==> config.mk <==
export PLATFORM = ihp-sg13g2
export DESIGN_NAME = lvds_serial_tx_flat
export DESIGN_NICKNAME = d
export VERILOG_FILES = /design/src/rtl/lvds_serial_tx_pkg.sv /design/src/rtl/lvds_serial_tx_if.sv /design/src/rtl/lvds_bit_timer.sv /design/src/rtl/lvds_serial_tx.sv /design/src/flat_wrapper.sv
export SDC_FILE = /design/constraint.sdc
export NUM_CORES = 1
export LEC_CHECK = 0
export ABC_AREA = 1
export BUFFER_PORTS_ARGS = -buffer_cell sg13g2_buf_1
export CAP_MARGIN = 20
export CORE_MARGIN = 22
export CORE_UTILIZATION = 30
export DETAILED_ROUTE_END_ITERATION = 12
export REMOVE_ABC_BUFFERS = 1
export SLEW_MARGIN = 0
export SYNTH_ARGS = -nofsm -noshare
export SYNTH_HDL_FRONTEND = slang
export SYNTH_SLANG_ARGS = --single-unit
==> constraint.sdc <==
create_clock -name clk -period 2.15 [get_ports clk]
set_clock_uncertainty 0.15 [all_clocks]
set_input_delay 0.215 -clock clk [delete_from_list [all_inputs] [get_ports clk]]
set_output_delay 0.215 -clock clk [all_outputs]
set_load 0.01 [all_outputs]
==> src/rtl/lvds_serial_tx_pkg.sv <==
// lvds_serial_tx_pkg: shared LVDS link constants and FSM state encodings (also reused by the receiver).
package lvds_serial_tx_pkg;
    localparam int LVDS_CH_NUM = 1;
    localparam logic LVDS_IDLE_LVL = 1'b1;
    localparam logic LVDS_START_LVL = 1'b0;
    typedef enum logic [2:0] {
        ST_IDLE   = 3'd0,
        ST_START  = 3'd1,
        ST_DATA   = 3'd2,
        ST_PARITY = 3'd3,
        ST_STOP   = 3'd4
    } lvds_state_e;
endpackage

==> src/rtl/lvds_serial_tx_if.sv <==
// lvds_serial_tx_if: upstream-to-transmitter bundle; data_in/tx_ena request, tx line, tx_busy, tx_done.
interface lvds_serial_tx_if #(parameter int W = 8);
    logic [W-1:0] data_in;
    logic         tx_ena;
    logic         tx;
    logic         tx_busy;
    logic         tx_done;
    modport master (output data_in, tx_ena, input tx, tx_busy, tx_done);
    modport slave  (input data_in, tx_ena, output tx, tx_busy, tx_done);
endinterface

==> src/rtl/lvds_bit_timer.sv <==
// lvds_bit_timer: holds each line bit CLKS_PER_BIT cycles; ports clk, rst, run in, bit_end out on last count.
module lvds_bit_timer #(
    parameter int CLKS_PER_BIT = 1
) (
    input  logic clk,
    input  logic rst,
    input  logic run,
    output logic bit_end
);
    localparam int CW = CLKS_PER_BIT > 1 ? $clog2(CLKS_PER_BIT) : 1;
    logic [CW-1:0] cnt;
    // with CLKS_PER_BIT=1 cnt never leaves 0, so bit_end simply follows run
    assign bit_end = run && (cnt == CW'(CLKS_PER_BIT - 1));
    always_ff @(posedge clk)
        cnt <= (rst || !run || bit_end) ? '0 : cnt + 1'b1;
endmodule

==> src/rtl/lvds_serial_tx.sv <==
// lvds_serial_tx: async frame transmitter (start, W payload bits LSB first, [parity], stop bits; idles high).
//   Ports: clk, rst (sync, active high), bus (slave modport: data_in, tx_ena in; tx, tx_busy, tx_done out).
//   Define LVDS_TX_PARITY_EN to add one parity bit after the payload (PARITY_ODD selects odd sense).
module lvds_serial_tx
    import lvds_serial_tx_pkg::*;
#(
    parameter int CH_NUM       = LVDS_CH_NUM,
    parameter int DATA_W       = 8,
    parameter int CLKS_PER_BIT = 1,
    parameter int STOP_BITS    = 1,
    parameter int PARITY_ODD   = 0
) (
    input logic clk,
    input logic rst,
    lvds_serial_tx_if.slave bus
);
    localparam int W  = CH_NUM * DATA_W;
    localparam int BW = $clog2(W + 1);
    lvds_state_e state, state_n;
    logic [W-1:0]  sft, sft_n;
    logic [BW-1:0] bit_cnt, bit_cnt_n;
    logic          stop_cnt, stop_cnt_n;
    logic          tx_q, tx_n;
    logic          done_q, done_n;
    logic          bit_end;
`ifdef LVDS_TX_PARITY_EN
    logic          acc, acc_n;
`endif
    lvds_bit_timer #(.CLKS_PER_BIT(CLKS_PER_BIT)) u_timer (
        .clk     (clk),
        .rst     (rst),
        .run     (state != ST_IDLE),
        .bit_end (bit_end)
    );
    assign bus.tx      = tx_q;
    assign bus.tx_done = done_q;
    // lets upstream drop tx_ena as soon as the accept edge is guaranteed
    assign bus.tx_busy = rst | bus.tx_ena | (state != ST_IDLE);
    always_ff @(posedge clk) begin
        if (rst) begin
            state    <= ST_IDLE;
            sft      <= '0;
            bit_cnt  <= '0;
            stop_cnt <= 1'b0;
            tx_q     <= LVDS_IDLE_LVL;
            done_q   <= 1'b0;
`ifdef LVDS_TX_PARITY_EN
            acc      <= 1'b0;
`endif
        end else begin
            state    <= state_n;
            sft      <= sft_n;
            bit_cnt  <= bit_cnt_n;
            stop_cnt <= stop_cnt_n;
            tx_q     <= tx_n;
            done_q   <= done_n;
`ifdef LVDS_TX_PARITY_EN
            acc      <= acc_n;
`endif
        end
    end
    always_comb begin
        state_n    = state;
        sft_n      = sft;
        bit_cnt_n  = bit_cnt;
        stop_cnt_n = stop_cnt;
        tx_n       = tx_q;
        done_n     = 1'b0;
        case (state)
            ST_IDLE: if (bus.tx_ena) begin
                sft_n   = bus.data_in;
                tx_n    = LVDS_START_LVL;
                state_n = ST_START;
            end
            ST_START: if (bit_end) begin
                tx_n      = sft[0];
                sft_n     = sft >> 1;
                bit_cnt_n = '0;
                state_n   = ST_DATA;
            end
            ST_DATA: if (bit_end) begin
                if (bit_cnt == BW'(W - 1)) begin
                    stop_cnt_n = 1'b0;
`ifdef LVDS_TX_PARITY_EN
                    tx_n    = acc ^ 1'(PARITY_ODD);
                    state_n = ST_PARITY;
`else
                    tx_n    = LVDS_IDLE_LVL;
                    state_n = ST_STOP;
`endif
                end else begin
                    tx_n      = sft[0];
                    sft_n     = sft >> 1;
                    bit_cnt_n = bit_cnt + 1'b1;
                end
            end
`ifdef LVDS_TX_PARITY_EN
            ST_PARITY: if (bit_end) begin
                tx_n    = LVDS_IDLE_LVL;
                state_n = ST_STOP;
            end
`endif
            ST_STOP: if (bit_end) begin
                if (stop_cnt == 1'(STOP_BITS - 1)) begin
                    done_n  = 1'b1;
                    state_n = ST_IDLE;
                end else begin
                    stop_cnt_n = 1'b1;
                end
            end
            default: state_n = ST_IDLE;
        endcase
`ifdef LVDS_TX_PARITY_EN
        // acc folds in each bit as it leaves the shifter; the shifter is all zeros by the last data bit
        acc_n = (state == ST_IDLE) ? 1'b0
              : (bit_end && (state == ST_START || state == ST_DATA)) ? acc ^ sft[0] : acc;
`endif
    end
endmodule
==> src/flat_wrapper.sv <==
// flat-port wrapper written by rule: the top's interface ports become plain ports
module lvds_serial_tx_flat import lvds_serial_tx_pkg::*;
#(
    parameter int CH_NUM       = LVDS_CH_NUM,
    parameter int DATA_W       = 8,
    parameter int CLKS_PER_BIT = 1,
    parameter int STOP_BITS    = 1,
    parameter int PARITY_ODD   = 0
)
  (clk, rst, bus_data_in, bus_tx_ena, bus_tx, bus_tx_busy, bus_tx_done);
  lvds_serial_tx_if bus_i ();
  input logic clk;
  input logic rst;
  input wire logic [$bits(bus_i.data_in)-1:0] bus_data_in;
  input wire logic [$bits(bus_i.tx_ena)-1:0] bus_tx_ena;
  output wire logic [$bits(bus_i.tx)-1:0] bus_tx;
  output wire logic [$bits(bus_i.tx_busy)-1:0] bus_tx_busy;
  output wire logic [$bits(bus_i.tx_done)-1:0] bus_tx_done;
  assign bus_i.data_in = bus_data_in;
  assign bus_i.tx_ena = bus_tx_ena;
  assign bus_tx = bus_i.tx;
  assign bus_tx_busy = bus_i.tx_busy;
  assign bus_tx_done = bus_i.tx_done;
  lvds_serial_tx #(.CH_NUM(CH_NUM), .DATA_W(DATA_W), .CLKS_PER_BIT(CLKS_PER_BIT), .STOP_BITS(STOP_BITS), .PARITY_ODD(PARITY_ODD)) u_core (.clk(clk), .rst(rst), .bus(bus_i));
endmodule
==> ihp-sg13g2_excerpts/config.mk <==
# Excerpt of ihp-sg13g2/config.mk
# A value set with ?= is a default, which the design's own settings replace.
export DONT_USE_CELLS += \
sg13g2_lgcp_1 \
sg13g2_sighold \
sg13g2_slgcp_1 \
sg13g2_dfrbp_2
export IO_PLACER_V ?= Metal2
export IO_PLACER_H ?= Metal3
export MIN_ROUTING_LAYER    ?= Metal2
export MAX_ROUTING_LAYER    ?= Metal5
==> ihp-sg13g2_excerpts/tech.lef <==
# Excerpt of ihp-sg13g2/lef/sg13g2_tech.lef
LAYER Metal2
  TYPE ROUTING ;
  DIRECTION VERTICAL ;
  PITCH 0.48 ;
  WIDTH 0.20 ;
END Metal2
LAYER Metal3
  TYPE ROUTING ;
  DIRECTION HORIZONTAL ;
  PITCH 0.42 ;
  WIDTH 0.20 ;
END Metal3
LAYER Metal4
  TYPE ROUTING ;
  DIRECTION VERTICAL ;
  PITCH 0.48 ;
  WIDTH 0.20 ;
END Metal4
LAYER Metal5
  TYPE ROUTING ;
  DIRECTION HORIZONTAL ;
  PITCH 0.42 ;
  WIDTH 0.20 ;
END Metal5
# Excerpt of ihp-sg13g2/lef/sg13g2_stdcell.lef
SITE CoreSite
  CLASS CORE ;
  SIZE 0.48 BY 3.78 ;
END CoreSite
==> ihp-sg13g2_excerpts/setRC.tcl <==
# Excerpt of ihp-sg13g2/setRC.tcl
# Resistance in kohm and capacitance in pF, per um of wire. Final timing uses extracted values instead.
set_layer_rc -layer Metal2 -resistance 2.53519E-03 -capacitance 1.69121E-04
set_layer_rc -layer Metal3 -resistance 1.54329E-03 -capacitance 1.82832E-04
set_layer_rc -layer Metal4 -resistance 6.31424E-04 -capacitance 1.66454E-04
set_layer_rc -layer Metal5 -resistance 6.84051E-04 -capacitance 8.57431E-05
set_wire_rc -signal -resistance 2.07259E-03 -capacitance 1.73072E-04
set_wire_rc -clock -resistance 2.48603E-03 -capacitance 1.44812E-04
==> ihp-sg13g2_excerpts/cells.lib <==
/* An excerpt, not the whole library; the values are those that the flow read. It holds, for a
   selection of cell families, the type with the most instances after synthesis of run 1. Some cells
   of the worst setup path after layout of run 1 are included. Delay tables are given for some arcs
   of that path. The other tables are samples, cut to their first index points. Other cells,
   attributes and tables are omitted. */
/* ihp-sg13g2/lib/sg13g2_stdcell_typ_1p20V_25C.lib */
library (sg13g2_stdcell_typ_1p20V_25C) {
  delay_model : table_lookup;
  capacitive_load_unit (1,pf);
  leakage_power_unit : "1pW";
  time_unit : "1ns";
  voltage_unit : "1V";
  nom_temperature : 25;
  nom_voltage : 1.2;
  operating_conditions (sg13g2_stdcell_typ_1p20V_25C) {
    process : 1;
    temperature : 25;
    voltage : 1.2;
  }
  lu_table_template (TIMING_DELAY_7x7ds1) {
    variable_1 : input_net_transition;
    variable_2 : total_output_net_capacitance;
  }
  power_lut_template (passive_POWER_7x1ds1) {
    variable_1 : input_transition_time;
  }
  cell (sg13g2_dfrbpq_1) {
    area : 48.9888;
    cell_leakage_power : 510.516;
    pin (Q) {
      direction : "output";
      function : "IQ";
      timing () {
        related_pin : "CLK";
        timing_sense : non_unate;
        timing_type : rising_edge;
        cell_fall (TIMING_DELAY_7x7ds1) {
          index_1 ("0.0186, 0.0966, 0.174, 0.3294, 0.6408, 1.263, 2.5074");
          index_2 ("0.001, 0.0234, 0.039, 0.0648, 0.108, 0.18, 0.3");
          values ( \
            "0.154285, 0.209118, 0.243731, 0.300859, 0.396453, 0.555453, 0.820278", \
            "0.191894, 0.246853, 0.281603, 0.338701, 0.434144, 0.593605, 0.857955", \
            "0.217177, 0.272107, 0.306819, 0.363899, 0.459339, 0.618299, 0.883161", \
            "0.253708, 0.308658, 0.343414, 0.400468, 0.495945, 0.654813, 0.919667", \
            "0.304544, 0.359502, 0.394272, 0.451322, 0.546755, 0.705678, 0.97054", \
            "0.373717, 0.428682, 0.463415, 0.520528, 0.615938, 0.774976, 1.03977", \
            "0.460282, 0.51517, 0.549932, 0.607023, 0.702482, 0.861511, 1.12629" \
          );
        }
      }
    }
    pin (CLK) {
      direction : "input";
      capacitance : 0.00276968;
      internal_power () {
        rise_power (passive_POWER_7x1ds1) {
          index_1 ("0.0186, 0.0966, 0.174");
          values ( \
            "0.0110468, 0.0106605, 0.0106869" \
          );
        }
      }
    }
    pin (D) {
      direction : "input";
      capacitance : 0.00141962;
    }
    pin (RESET_B) {
      direction : "input";
      capacitance : 0.00508666;
    }
    ff (IQ,IQN) {
      clear : "RESET_B'";
      clocked_on : "CLK";
      next_state : "D";
    }
  }
  cell (sg13g2_inv_1) {
    area : 5.4432;
    cell_leakage_power : 63.0032;
    pin (Y) {
      direction : "output";
      function : "!(A)";
    }
    pin (A) {
      direction : "input";
      capacitance : 0.00286745;
    }
  }
  cell (sg13g2_nand2_1) {
    area : 7.2576;
    cell_leakage_power : 81.2456;
    pin (Y) {
      direction : "output";
      function : "!(A*B)";
    }
    pin (A) {
      direction : "input";
      capacitance : 0.00288593;
    }
    pin (B) {
      direction : "input";
      capacitance : 0.00297812;
    }
  }
  cell (sg13g2_nand3_1) {
    area : 9.072;
    pin (Y) {
      direction : "output";
      function : "!(A*B*C)";
      timing () {
        related_pin : "B";
        timing_sense : negative_unate;
        timing_type : combinational;
        cell_fall (TIMING_DELAY_7x7ds1) {
          index_1 ("0.0186, 0.0966, 0.174, 0.3294, 0.6408, 1.263, 2.5074");
          index_2 ("0.001, 0.0234, 0.039, 0.0648, 0.108, 0.18, 0.3");
          values ( \
            "0.0533148, 0.188643, 0.281644, 0.435409, 0.692412, 1.12095, 1.83511", \
            "0.0793009, 0.223065, 0.316535, 0.470481, 0.727995, 1.15692, 1.87092", \
            "0.0964369, 0.254611, 0.349713, 0.504202, 0.761771, 1.19054, 1.9057", \
            "0.119542, 0.308527, 0.411013, 0.569884, 0.82877, 1.25777, 1.97299", \
            "0.151558, 0.395689, 0.514605, 0.689952, 0.960926, 1.39386, 2.10871", \
            "0.19783, 0.52577, 0.675432, 0.886294, 1.19177, 1.65365, 2.38264", \
            "0.268195, 0.709684, 0.911292, 1.18024, 1.55747, 2.09096, 2.88425" \
          );
        }
      }
    }
    pin (A) {
      direction : "input";
      capacitance : 0.00287977;
    }
    pin (B) {
      direction : "input";
      capacitance : 0.00300949;
    }
    pin (C) {
      direction : "input";
      capacitance : 0.00297917;
    }
  }
  cell (sg13g2_nor2b_1) {
    area : 9.072;
    pin (Y) {
      direction : "output";
      function : "!(A+!B_N)";
      timing () {
        related_pin : "A";
        timing_sense : negative_unate;
        timing_type : combinational;
        cell_rise (TIMING_DELAY_7x7ds1) {
          index_1 ("0.0186, 0.0966, 0.174, 0.3294, 0.6408, 1.263, 2.5074");
          index_2 ("0.001, 0.0234, 0.039, 0.0648, 0.108, 0.18, 0.3");
          values ( \
            "0.035322, 0.168088, 0.258256, 0.406608, 0.655046, 1.06863, 1.75833", \
            "0.0582541, 0.20336, 0.293643, 0.442558, 0.691437, 1.1055, 1.79641", \
            "0.0706163, 0.236802, 0.328509, 0.477004, 0.725775, 1.13966, 1.83025", \
            "0.0874777, 0.29499, 0.396034, 0.549591, 0.798989, 1.21307, 1.90281", \
            "0.110197, 0.382883, 0.507566, 0.682776, 0.945476, 1.363, 2.05223", \
            "0.139934, 0.503086, 0.664438, 0.88547, 1.19399, 1.64713, 2.34657", \
            "0.178388, 0.659803, 0.878622, 1.17002, 1.56731, 2.11396, 2.89765" \
          );
        }
      }
    }
    pin (A) {
      direction : "input";
      capacitance : 0.00292348;
    }
    pin (B_N) {
      direction : "input";
      capacitance : 0.00226593;
    }
  }
}
### Word-level counts from Yosys, hierarchy flattened

Cells that the tools add are included.

* logic and storage cells: 67
* output and inout bits: 3
* input bits: 11
* bits in registers: 19

* multiplexer cells: 27
* add/sub/neg operators: 2
* bitwise operators: 5
* equality and inequality tests: 11
* reductions and logical operators: 15

Operator list (count)
* two-way mux 8 bit: 4
* one-hot mux 8 bit (3 select lines): 1
* two-way mux 3 bit: 6
* two-way mux 4 bit: 3
* != test 2 bit, second input constant: 6
* one-hot mux 3 bit (4 select lines): 1
* AND reduction 4 bit: 3
* two-way mux 1 bit: 9
* one-hot mux 4 bit (2 select lines): 1
* AND reduction 6 bit: 1
* nonzero test 3 bit: 2
* AND reduction 5 bit: 1
* adder 4 x 1 -> 4 bit, second input constant: 1
* equality test 4 x 3 -> 1 bit, second input constant: 1
* nonzero test 2 bit: 2
* equality test 3 x 1 -> 1 bit, second input constant: 1
* equality test 3 x 2 -> 1 bit, second input constant: 1
* equality test 3 bit, second input constant: 1
* logical NOT 3 bit: 1
* inverter 1 bit: 3
* one-hot mux 1 bit (3 select lines): 1
* OR reduction 3 bit: 1
* logical OR 1 bit: 2
* != test 2 x 1 -> 1 bit, second input constant: 1
* 5 further kinds: 6

### Depth between registers and ports, before layout

Gate-level depths: netlist of run 1.

* depth after elaboration: 4
* gate-level depth with buffers: 9
* mapped depth without buffers: 9

### Modules after synthesis

From an unflattened synthesis of run 1, not the netlist that was laid out.

* cell total of the unflattened synthesis: 139
* area total of the unflattened synthesis: 1877.9 um^2

By module, submodules not included
* lvds_serial_tx: times used 1, sequential area each 832.8 um^2, cells each 134, area an instance 1796.3 um^2
* lvds_bit_timer: times used 1, sequential area each 49.0 um^2, cells each 5, area an instance 81.6 um^2

### Worst setup path after synthesis of run 1

OpenSTA, ideal clock, no wires.

* path type: reg-to-reg
* from: register u_core.state[0]
* to: register u_core.sft[0]
* arrival time: 0.849 ns
* clock period less this slack: 1.117 ns
* required time: 1.882 ns
* stages on the path, launching flop included: 8
* library setup time: 0.118 ns
* slack: 1.033 ns
* buffers on the path: 0
* path through: dfrbpq_1 > inv_2 > nand3_1 > nand2_2 > nand2_2 > a21oi_2 > nand2_1 > nor2b_1

* word-level cells in the longest chain between the ends: 4
* elaborated cells on any way between the ends: 12
* those cells by class: eq/ne: 6; mux: 1; reduce/logical: 5

RTL lines
* start: declaration: line lvds_serial_tx.sv:19 `lvds_state_e state, state_n;`
* start signal: assignment: line lvds_serial_tx.sv:51 `state <= state_n;`
* nonzero test 3 bit: line lvds_serial_tx.sv:32 `.run (state != ST_IDLE),`
* logical AND 1 bit: line lvds_bit_timer.sv:13 `assign bit_end = run && (cnt == CW'(CLKS_PER_BIT - 1));`
* != test 2 bit (no line)
* AND reduction 5 bit (no line)
* end signal: assignment: line lvds_serial_tx.sv:52 `sft <= sft_n;`
* end: declaration: line lvds_serial_tx.sv:20 `logic [W-1:0] sft, sft_n;`

Several ways; a longest one is shown, not always the timed one.
A chain may end at the register's enable or synchronous reset.

### Worst setup path in the final report of run 1

* from: register u_core.state[0]
* to: register u_core.sft[6]

Same word-level chain as after synthesis.

### Cells and area after synthesis of run 1, for the excerpt's cell types

Instances and area
* nand2_1: count 45, area 326.6 um^2
* inv_1: count 19, area 103.4 um^2
* dfrbpq_1: count 18, area 881.8 um^2
* nor2b_1: count 18, area 163.3 um^2
* nand3_1: count 6, area 54.4 um^2
* types not in the excerpt (13): count 40, area 352.0 um^2
* all cells: count 146, area 1881.5 um^2

### Worst setup path after layout of run 1, arc by arc

Extracted parasitics: loads include the wires, and delays are computed at the effective capacitance, not at the whole load.

* path type: reg-to-reg
* launch clock arrival: 0.1873 ns

Arcs
* dfrbpq_1: pins CLK to Q, edges rise to fall, wire delay to the input 0.0000 ns, slew at the input 0.0409 ns, fanout 3, load capacitance 0.0140 pF, arc delay 0.1967 ns
* inv_2: pins A to Y, edges fall to rise, wire delay to the input 0.0002 ns, slew at the input 0.0510 ns, fanout 3, load capacitance 0.0152 pF, arc delay 0.0484 ns
* nand3_1: pins B to Y, edges rise to fall, wire delay to the input 0.0001 ns, slew at the input 0.0422 ns, fanout 6, load capacitance 0.0265 pF, arc delay 0.2170 ns
* nand2_2: pins A to Y, edges fall to rise, wire delay to the input 0.0004 ns, slew at the input 0.2332 ns, fanout 8, load capacitance 0.0303 pF, arc delay 0.1356 ns
* nand2_2: pins A to Y, edges rise to fall, wire delay to the input 0.0001 ns, slew at the input 0.1130 ns, fanout 5, load capacitance 0.0271 pF, arc delay 0.1230 ns
* nand2_2: pins A to Y, edges fall to rise, wire delay to the input 0.0004 ns, slew at the input 0.1037 ns, fanout 1, load capacitance 0.0062 pF, arc delay 0.0504 ns
* nand2_2: pins A to Y, edges rise to fall, wire delay to the input 0.0000 ns, slew at the input 0.0539 ns, fanout 8, load capacitance 0.0372 pF, arc delay 0.1235 ns
* nand2_1: pins A to Y, edges fall to rise, wire delay to the input 0.0010 ns, slew at the input 0.1232 ns, fanout 1, load capacitance 0.0037 pF, arc delay 0.0585 ns
* nand2_1: pins A to Y, edges rise to fall, wire delay to the input 0.0000 ns, slew at the input 0.0448 ns, fanout 1, load capacitance 0.0053 pF, arc delay 0.0572 ns
* nor2b_1: pins A to Y, edges fall to rise, wire delay to the input 0.0000 ns, slew at the input 0.0572 ns, fanout 1, load capacitance 0.0018 pF, arc delay 0.0519 ns

* arrival time: 1.2516 ns
* required time: 2.0662 ns
* slack: 0.8147 ns

==> results of run 1 <==
final timing paths:
path                                  start                             end  slack, ps  depth (start not counted)
max            u_core.state[0]$_SDFFE_PP0P_      u_core.sft[6]$_SDFFE_PP0P_        810                          9
min reg2reg  u_core.bit_cnt[3]$_SDFFE_PP0P_  u_core.bit_cnt[3]$_SDFFE_PP0P_        130                          2
min                                     rst  u_core.bit_cnt[1]$_SDFFE_PP0P_         50                          2
max reg2reg    u_core.state[0]$_SDFFE_PP0P_      u_core.sft[6]$_SDFFE_PP0P_        810                          9
registers in the layout, summed over array words and instances, names as in the netlist:
signal              cells
u_core.bus.tx           1
u_core.sft              8
u_core.bit_cnt          4
u_core.bus.tx_done      1
u_core.state            3
u_core.u_timer.cnt      1
power by group through the flow:
stage,Combinational (mW),Sequential [mW],Clock [mW]
after floorplan,0.350,0.625,0
after global placement,0.439,0.631,0
after detailed placement,0.440,0.632,0
after CTS,0.443,0.627,0.171
after global routing,0.510,0.632,0.184
final,0.438,0.626,0.165
cells in the mapped netlist, drive strengths merged:
| library cell | instances | area (µm²) |
|---|---|---|
| nand2 | 49 | 370 |
| inv | 21 | 118 |
| dfrbpq | 18 | 882 |
| nor2b | 18 | 163 |
| nor2 | 13 | 98.0 |
| a21oi | 12 | 114 |
| nand3 | 6 | 54.4 |
| nor3 | 3 | 27.2 |
| buf | 2 | 16.3 |
| o21ai | 1 | 9.07 |
| tiehi | 1 | 7.26 |
| tielo | 1 | 7.26 |
| xnor2 | 1 | 14.5 |
cell usage in the layout, fill, tap and decap left out, drive strengths merged:
cell / synthesis / routed
nand2: 49 / 49
tiehi: 1 / 18
nand3: 6 / 6
a21oi: 12 / 12
o21ai: 1 / 1
tielo: 1 / 1
nor3: 3 / 3
xnor2: 1 / 1
nor2: 13 / 13
buf: 2 / 21
nor2b: 18 / 18
inv: 21 / 23
dfrbpq: 18 / 18
final cells by class:
class	count	area, µm²	area share, %
Tie cell	19	138	6.30
Timing Repair Buffer	16	116	5.31
Inverter	21	118	5.39
Sequential cell	18	882	40.3
Multi-Input combinational cell	103	851	38.9
Clock inverter	2	10.9	0.498
Clock buffer	5	72.6	3.32
per-layer routing:
layer   part of all wire (%)  GRT usage (%)  routed length [µm]  vias up
Metal2                    58           7.96                1680      348
Metal1                     -              -                   -      512
Metal5                     0              0                   0        -
Metal3                    41           4.53                1180        7
Metal4                   1.3              0                  38        0
stage by stage:
step / instance area [µm²] / cells / setup slack (ps) / power [mW]
final: 2190 / 184 / 815 / 1.23
after global routing: 2190 / 184 / 627 / 1.33
after CTS: 2190 / 184 / 810 / 1.24
after detailed placement: 2100 / 177 / 825 / 1.07
after global placement: 2100 / 177 / 836 / 1.07
after floorplan: 1990 / 161 / 940 / 0.974
kinds of logic after synthesis:
family | count (synthesis) | share of synthesized area [%]
simple gates | 89 | 37.9
buf+inv | 23 | 7.14
flops | 18 | 46.9
compound gates | 13 | 6.56
other cells | 2 | 0.771
xor+xnor | 1 | 0.771
worst max-delay path: stages (launching register included):
cell and delay, ps:
dfrbpq_1 200, inv_2 50, nand3_1 220, nand2_2 140, nand2_2 120, nand2_2 50, nand2_2 120, nand2_1 60
nand2_1 60, nor2b_1 50
==> metrics, run 1 <==
status finished clean; fmax 749 MHz; Seq pwr share between 50% and 60%; CTS sink cnt 18; fin. max-slew vios 0; Placeable Area approximately 0.0060 mm²; Critical Path End Type flip-flop; # hold bufs at CTS 0; P per Cell Area ~560 mW/mm²; CTS max path bufs 2; TritonRoute pass-1 iters 4; final antenna-violating net count 0; Slew headroom 90.7%; Starting Density a little under a third; Routed WL 2.90 mm; Mapped Area 0.00188 mm²; critical path type reg2reg; Routed wire per std cell roughly 16 µm; Maximum Capacitance Violations 0; Power Internal 854 µW; combinational share of power 35.6%; ANT cells 0; # rows 20; max-fanout violation count 0; Max H-tree Level 2; Worst EP required between 2000 and 2500 ps; synth unique cells 18; Root Driver buf_4; Synth Instances 146; Vert. Die Dim between 100 and 150 µm; Mean Syn Cell Area around 13 µm²; Die W between 100 and 150 µm; Die ar. 0.0152 mm²; grt ovf 0; Hold Vio Cnt, Final 0; filler instances 417; Switching Fraction between 30% and 40%; RSZ-0062 raised after global routing no; Layout area overhead 16.3%; Num CTS Buffers 5; initial DRC count 35; share of cells above drive strength 1 7.07%; post-CTS setup buffers 0; routed via count roughly 870; CTS resizes 0; Final nets approximately 200; minimum clock period about 1300 ps; largest net degree at the start of global routing 9; DRC Markers 0; wire length of the first global-routing pass approximately 5.1 mm; CP arrival roughly 1300 ps; CTS tree built; GR Util All Layers roughly 3.0%; Yosys Warn Count 1; Hold WS between 50 and 60 ps; register area share after synthesis approximately 47%; # IOs 14; final worst-path cycle share 62.1%; # setup viols final 0; Psw ~370 µW; antenna violations before repair 0; crit-path max FO 8; Hold Crit Class in2reg; Clk pin slew, worst setup/hold paths 40 ps; hpwl dp 2.28 mm; Clock Power Share a little over an eighth; Port Buffers 13; Slew @ Worst Pin roughly 230 ps; Tapcell Cnt 0; Finished Core Util 36.8%; setup TNS 0 ps; leakage power 236 nW; CP startpoint kind flip-flop; Synth Register Bits 18; gp weighted congestion around 0.47; vias in the first global route between 800 and 900; peak supply drop roughly 5.4 mV; clock latency on the worst-skew pair ~190 ps; vias per inst ~4.7
Note: power is estimated with default switching activity, not from simulation.
==> run 2, diff against run 1 <==
--- a/config.mk
+++ b/config.mk
@@ -5,7 +5,7 @@
 export SDC_FILE = /design/constraint.sdc
 export NUM_CORES = 1
 export LEC_CHECK = 0
-export ABC_AREA = 1
+export ABC_AREA = 0
 export BUFFER_PORTS_ARGS = -buffer_cell sg13g2_buf_1
 export CAP_MARGIN = 20
 export CORE_MARGIN = 22
==> constraint.sdc (replaced) <==
create_clock -name clk -period 1.1 [get_ports clk]
set_clock_uncertainty 0.15 [all_clocks]
set_input_delay 0.11 -clock clk [delete_from_list [all_inputs] [get_ports clk]]
set_output_delay 0.11 -clock clk [all_outputs]
set_load 0.01 [all_outputs]
==> metrics, run 2 <==
largest net degree at the start of global routing 9; Top FF cell, synth dfrbpq_1; Die ar. roughly 0.015 mm²; Routed WL between 3 and 4 mm; Hold Vio Cnt, Final 0; Tapcell Cnt 0; Top delay family on crit path simple AND/OR/NAND/NOR gates; Metal4 WL post-DR roughly 44 µm; CTS tree built; Finished Core Util 41.3%; status complete, but fails checks; Clk pin slew, worst setup/hold paths around 40 ps; largest registers u_core.sft (8), u_core.bit_cnt (4), u_core.state (3); Port Buffers 13; Metal3 WL 1.15 mm; CP startpoint kind flip-flop; vias per inst roughly 5.1; Metal3 Use GR under 10%; Hold Crit Depth 4; Num CTS Buffers 5; peak supply drop roughly 3.0 mV; synth unique cells 24; commonest non-fill, non-tap cells in the layout 36 x buf_1, 18 x tiehi, 16 x dfrbpq_1; setup TNS -620 ps; Post-Place Cells between 150 and 200; # setup viols final 11; register area share after synthesis between 40 and 50%; routed via count around 900; area taken by multi-input logic gates roughly 800 µm²; Worst path max stage delay roughly 210 ps; fmax approximately 830 MHz; r2r startpoint u_core.state[0]$_SDFFE_PP0P_; slowest CP cell dfrbpq_2; Mean Syn Cell Area between 15 and 20 µm²; Mapped Area approximately 0.0019 mm²; vias in the first global route just over 900; worst r2r dst u_core.sft[3]$_SDFFE_PP0P_; Placeable Area around 0.0059 mm²; most common cell in the netlist dfrbpq_1; worst hold endpoint u_core.sft[7]$_SDFFE_PP0P_; Yosys top cell by area dfrbpq_1; register area 885 µm²; Slew @ Worst Pin between 150 and 200 ps; wire length of the first global-routing pass ~5.3 mm; hpwl dp between 2 and 3 mm; max-fanout violation count 0; final worst-path cycle share 110%; hold_sp bus_data_in[7]; Routed wire per std cell ~18 µm; Biggest register u_core.sft; leakage power around 230 nW; Critical Path End Type flip-flop; initial DRC count 49; antenna violations before repair 0; clock latency on the worst-skew pair 190 ps; DRC Markers 0; Vert. Die Dim approximately 120 µm; minimum clock period between 1000 and 1500 ps; GR Util Metal4 0%; ANT cells 0; share of cells above drive strength 1 between 10% and 20%; P per Cell Area about 600 mW/mm²; final antenna-violating net count 0; Root Driver buf_4; grt ovf 0; crit-path cells nor2b_1 > or2_1 > a22oi_1 > buf_2 > buf_1 > nor2b_1 > nor3_2; fin worst setup slack -106 ps; Finished Layout Cells roughly 180; gp weighted congestion 0.456; crit-path max FO 6; GR peak layer Metal2; Metal2 usage 9.29%; Die W between 100 and 150 µm; Synth Instances around 120; Slew headroom between 90 and 100%; top cells by count, synth 18 x dfrbpq_1, 16 x a21oi_1, 11 x o21ai_1; Max H-tree Level 2; Hold Crit Class in2reg; # IOs 14; Layout area overhead 31.7%; r2r setup slk -110 ps; filler instances between 300 and 400; CP arrival roughly 1100 ps; failing checks setup timing; RSZ-0062 raised after global routing yes; post-route cell area 0.00244 mm²; Final nets slightly below 200; TritonRoute pass-1 iters 4; Setup crit start u_core.state[0]$_SDFFE_PP0P_; critical path type reg2reg; GR Util All Layers 3.20%; Synth top area share around 48%; leading cell type in the layout, fill and taps excluded buf_1; # rows 20; fin. max-slew vios 0; placed instance area 0.00214 mm²; Yosys Warn Count 1; CTS sink cnt 18; max reg flops 8; Maximum Capacitance Violations 0; cells on worst reg2reg path 7; Starting Density between 30 and 40%; Pwr Total 1.50 mW; Most common cell on crit path nor2b_1; Synth area leaders dfrbpq_1 48%, a21oi_1 7.8%, o21ai_1 5.4%; Synth Register Bits 18; Worst EP required 1020 ps; CTS max path bufs 2; DRT Metal2 WL between 2 and 2.5 mm; worst path bufs/invs 2
[run 2: cell count changes after synthesis, sizes merged, moves of 10 or more]
| cell | before | now |
|---|---|---|
| nand2 | 49 | 7 |
| nor2b | 18 | 5 |
| o21ai | 1 | 11 |
| inv | 21 | 9 |
[run 2: report_power, final]
part           switching [mW]  internal (mW)  total [mW]
sequential             0.0159          0.938       0.954
combinational           0.110          0.108       0.217
clock                   0.155          0.172       0.327
[run 2: stage by stage]
| stage | setup slack [ps] | hold WS, ps |
|---|---|---|
| after floorplan | -340 | 12.7 |
| after global placement | -72.5 | 147 |
| after detailed placement | -92.2 | 148 |
| after CTS | -82.8 | 10.5 |
| after global routing | -151 | 26.8 |
| final | -106 | 27.4 |
[run 2: timing repair]
item / in CTS / in global routing
gates resized for setup: 4 / 13
hold endpoints to repair: 6 / 0
setup endpoints to repair: 13 / 13
cloned: 0 / 0
hold buffers: 6 / 0
setup buffers: 0 / 5
pin swaps: 7 / 11
[run 2: cell families after synthesis]
logic type	count (synthesis)	share of synthesized area, %
AOI/OAI and AO/OA	36	19.8
xor gates and xnor gates	1	0.784
buffers and inverters	17	10.9
DFF	18	47.6
muxes	2	2.06
other	2	0.784
and+or+nand+nor	39	18.1
[run 2: routing by layer]
layer | up-vias | share of wire (%)
Metal5 | - | 0
Metal4 | 0 | 1.3
Metal3 | 16 | 34
Metal2 | 380 | 64
Metal1 | 531 | -
[run 2: area by class of cell]
type,count,area share [%]
clock buffer,5,2.97
clock inverter,2,0.446
inverter,9,2.01
multi-input combinational,78,32.8
sequential,18,36.3
tie,19,5.65
timing repair buffer,52,19.9
[run 2: worst reg2reg max path: cells and delay by family (launching register included)]
family | cells | stage delay [ps]
AND/OR/NAND/NOR | 4 | 380
buffers and inverters | 2 | 220
flip-flops | 1 | 210
AO/OA/AOI/OAI | 1 | 130
[run 2: how the worst max path moves through the flow]
stage                                             to  slack, ps  cells past startpoint
after CTS                 u_core.sft[7]$_SDFFE_PP0P_        -80                      6
after global routing      u_core.sft[3]$_SDFFE_PP0P_       -150                      7
after global placement    u_core.sft[7]$_SDFFE_PP0P_        -70                      6
after floorplan           u_core.sft[7]$_SDFFE_PP0P_       -340                      5
after detailed placement  u_core.sft[2]$_SDFFE_PP0P_        -90                      6
final                     u_core.sft[3]$_SDFFE_PP0P_       -110                      7
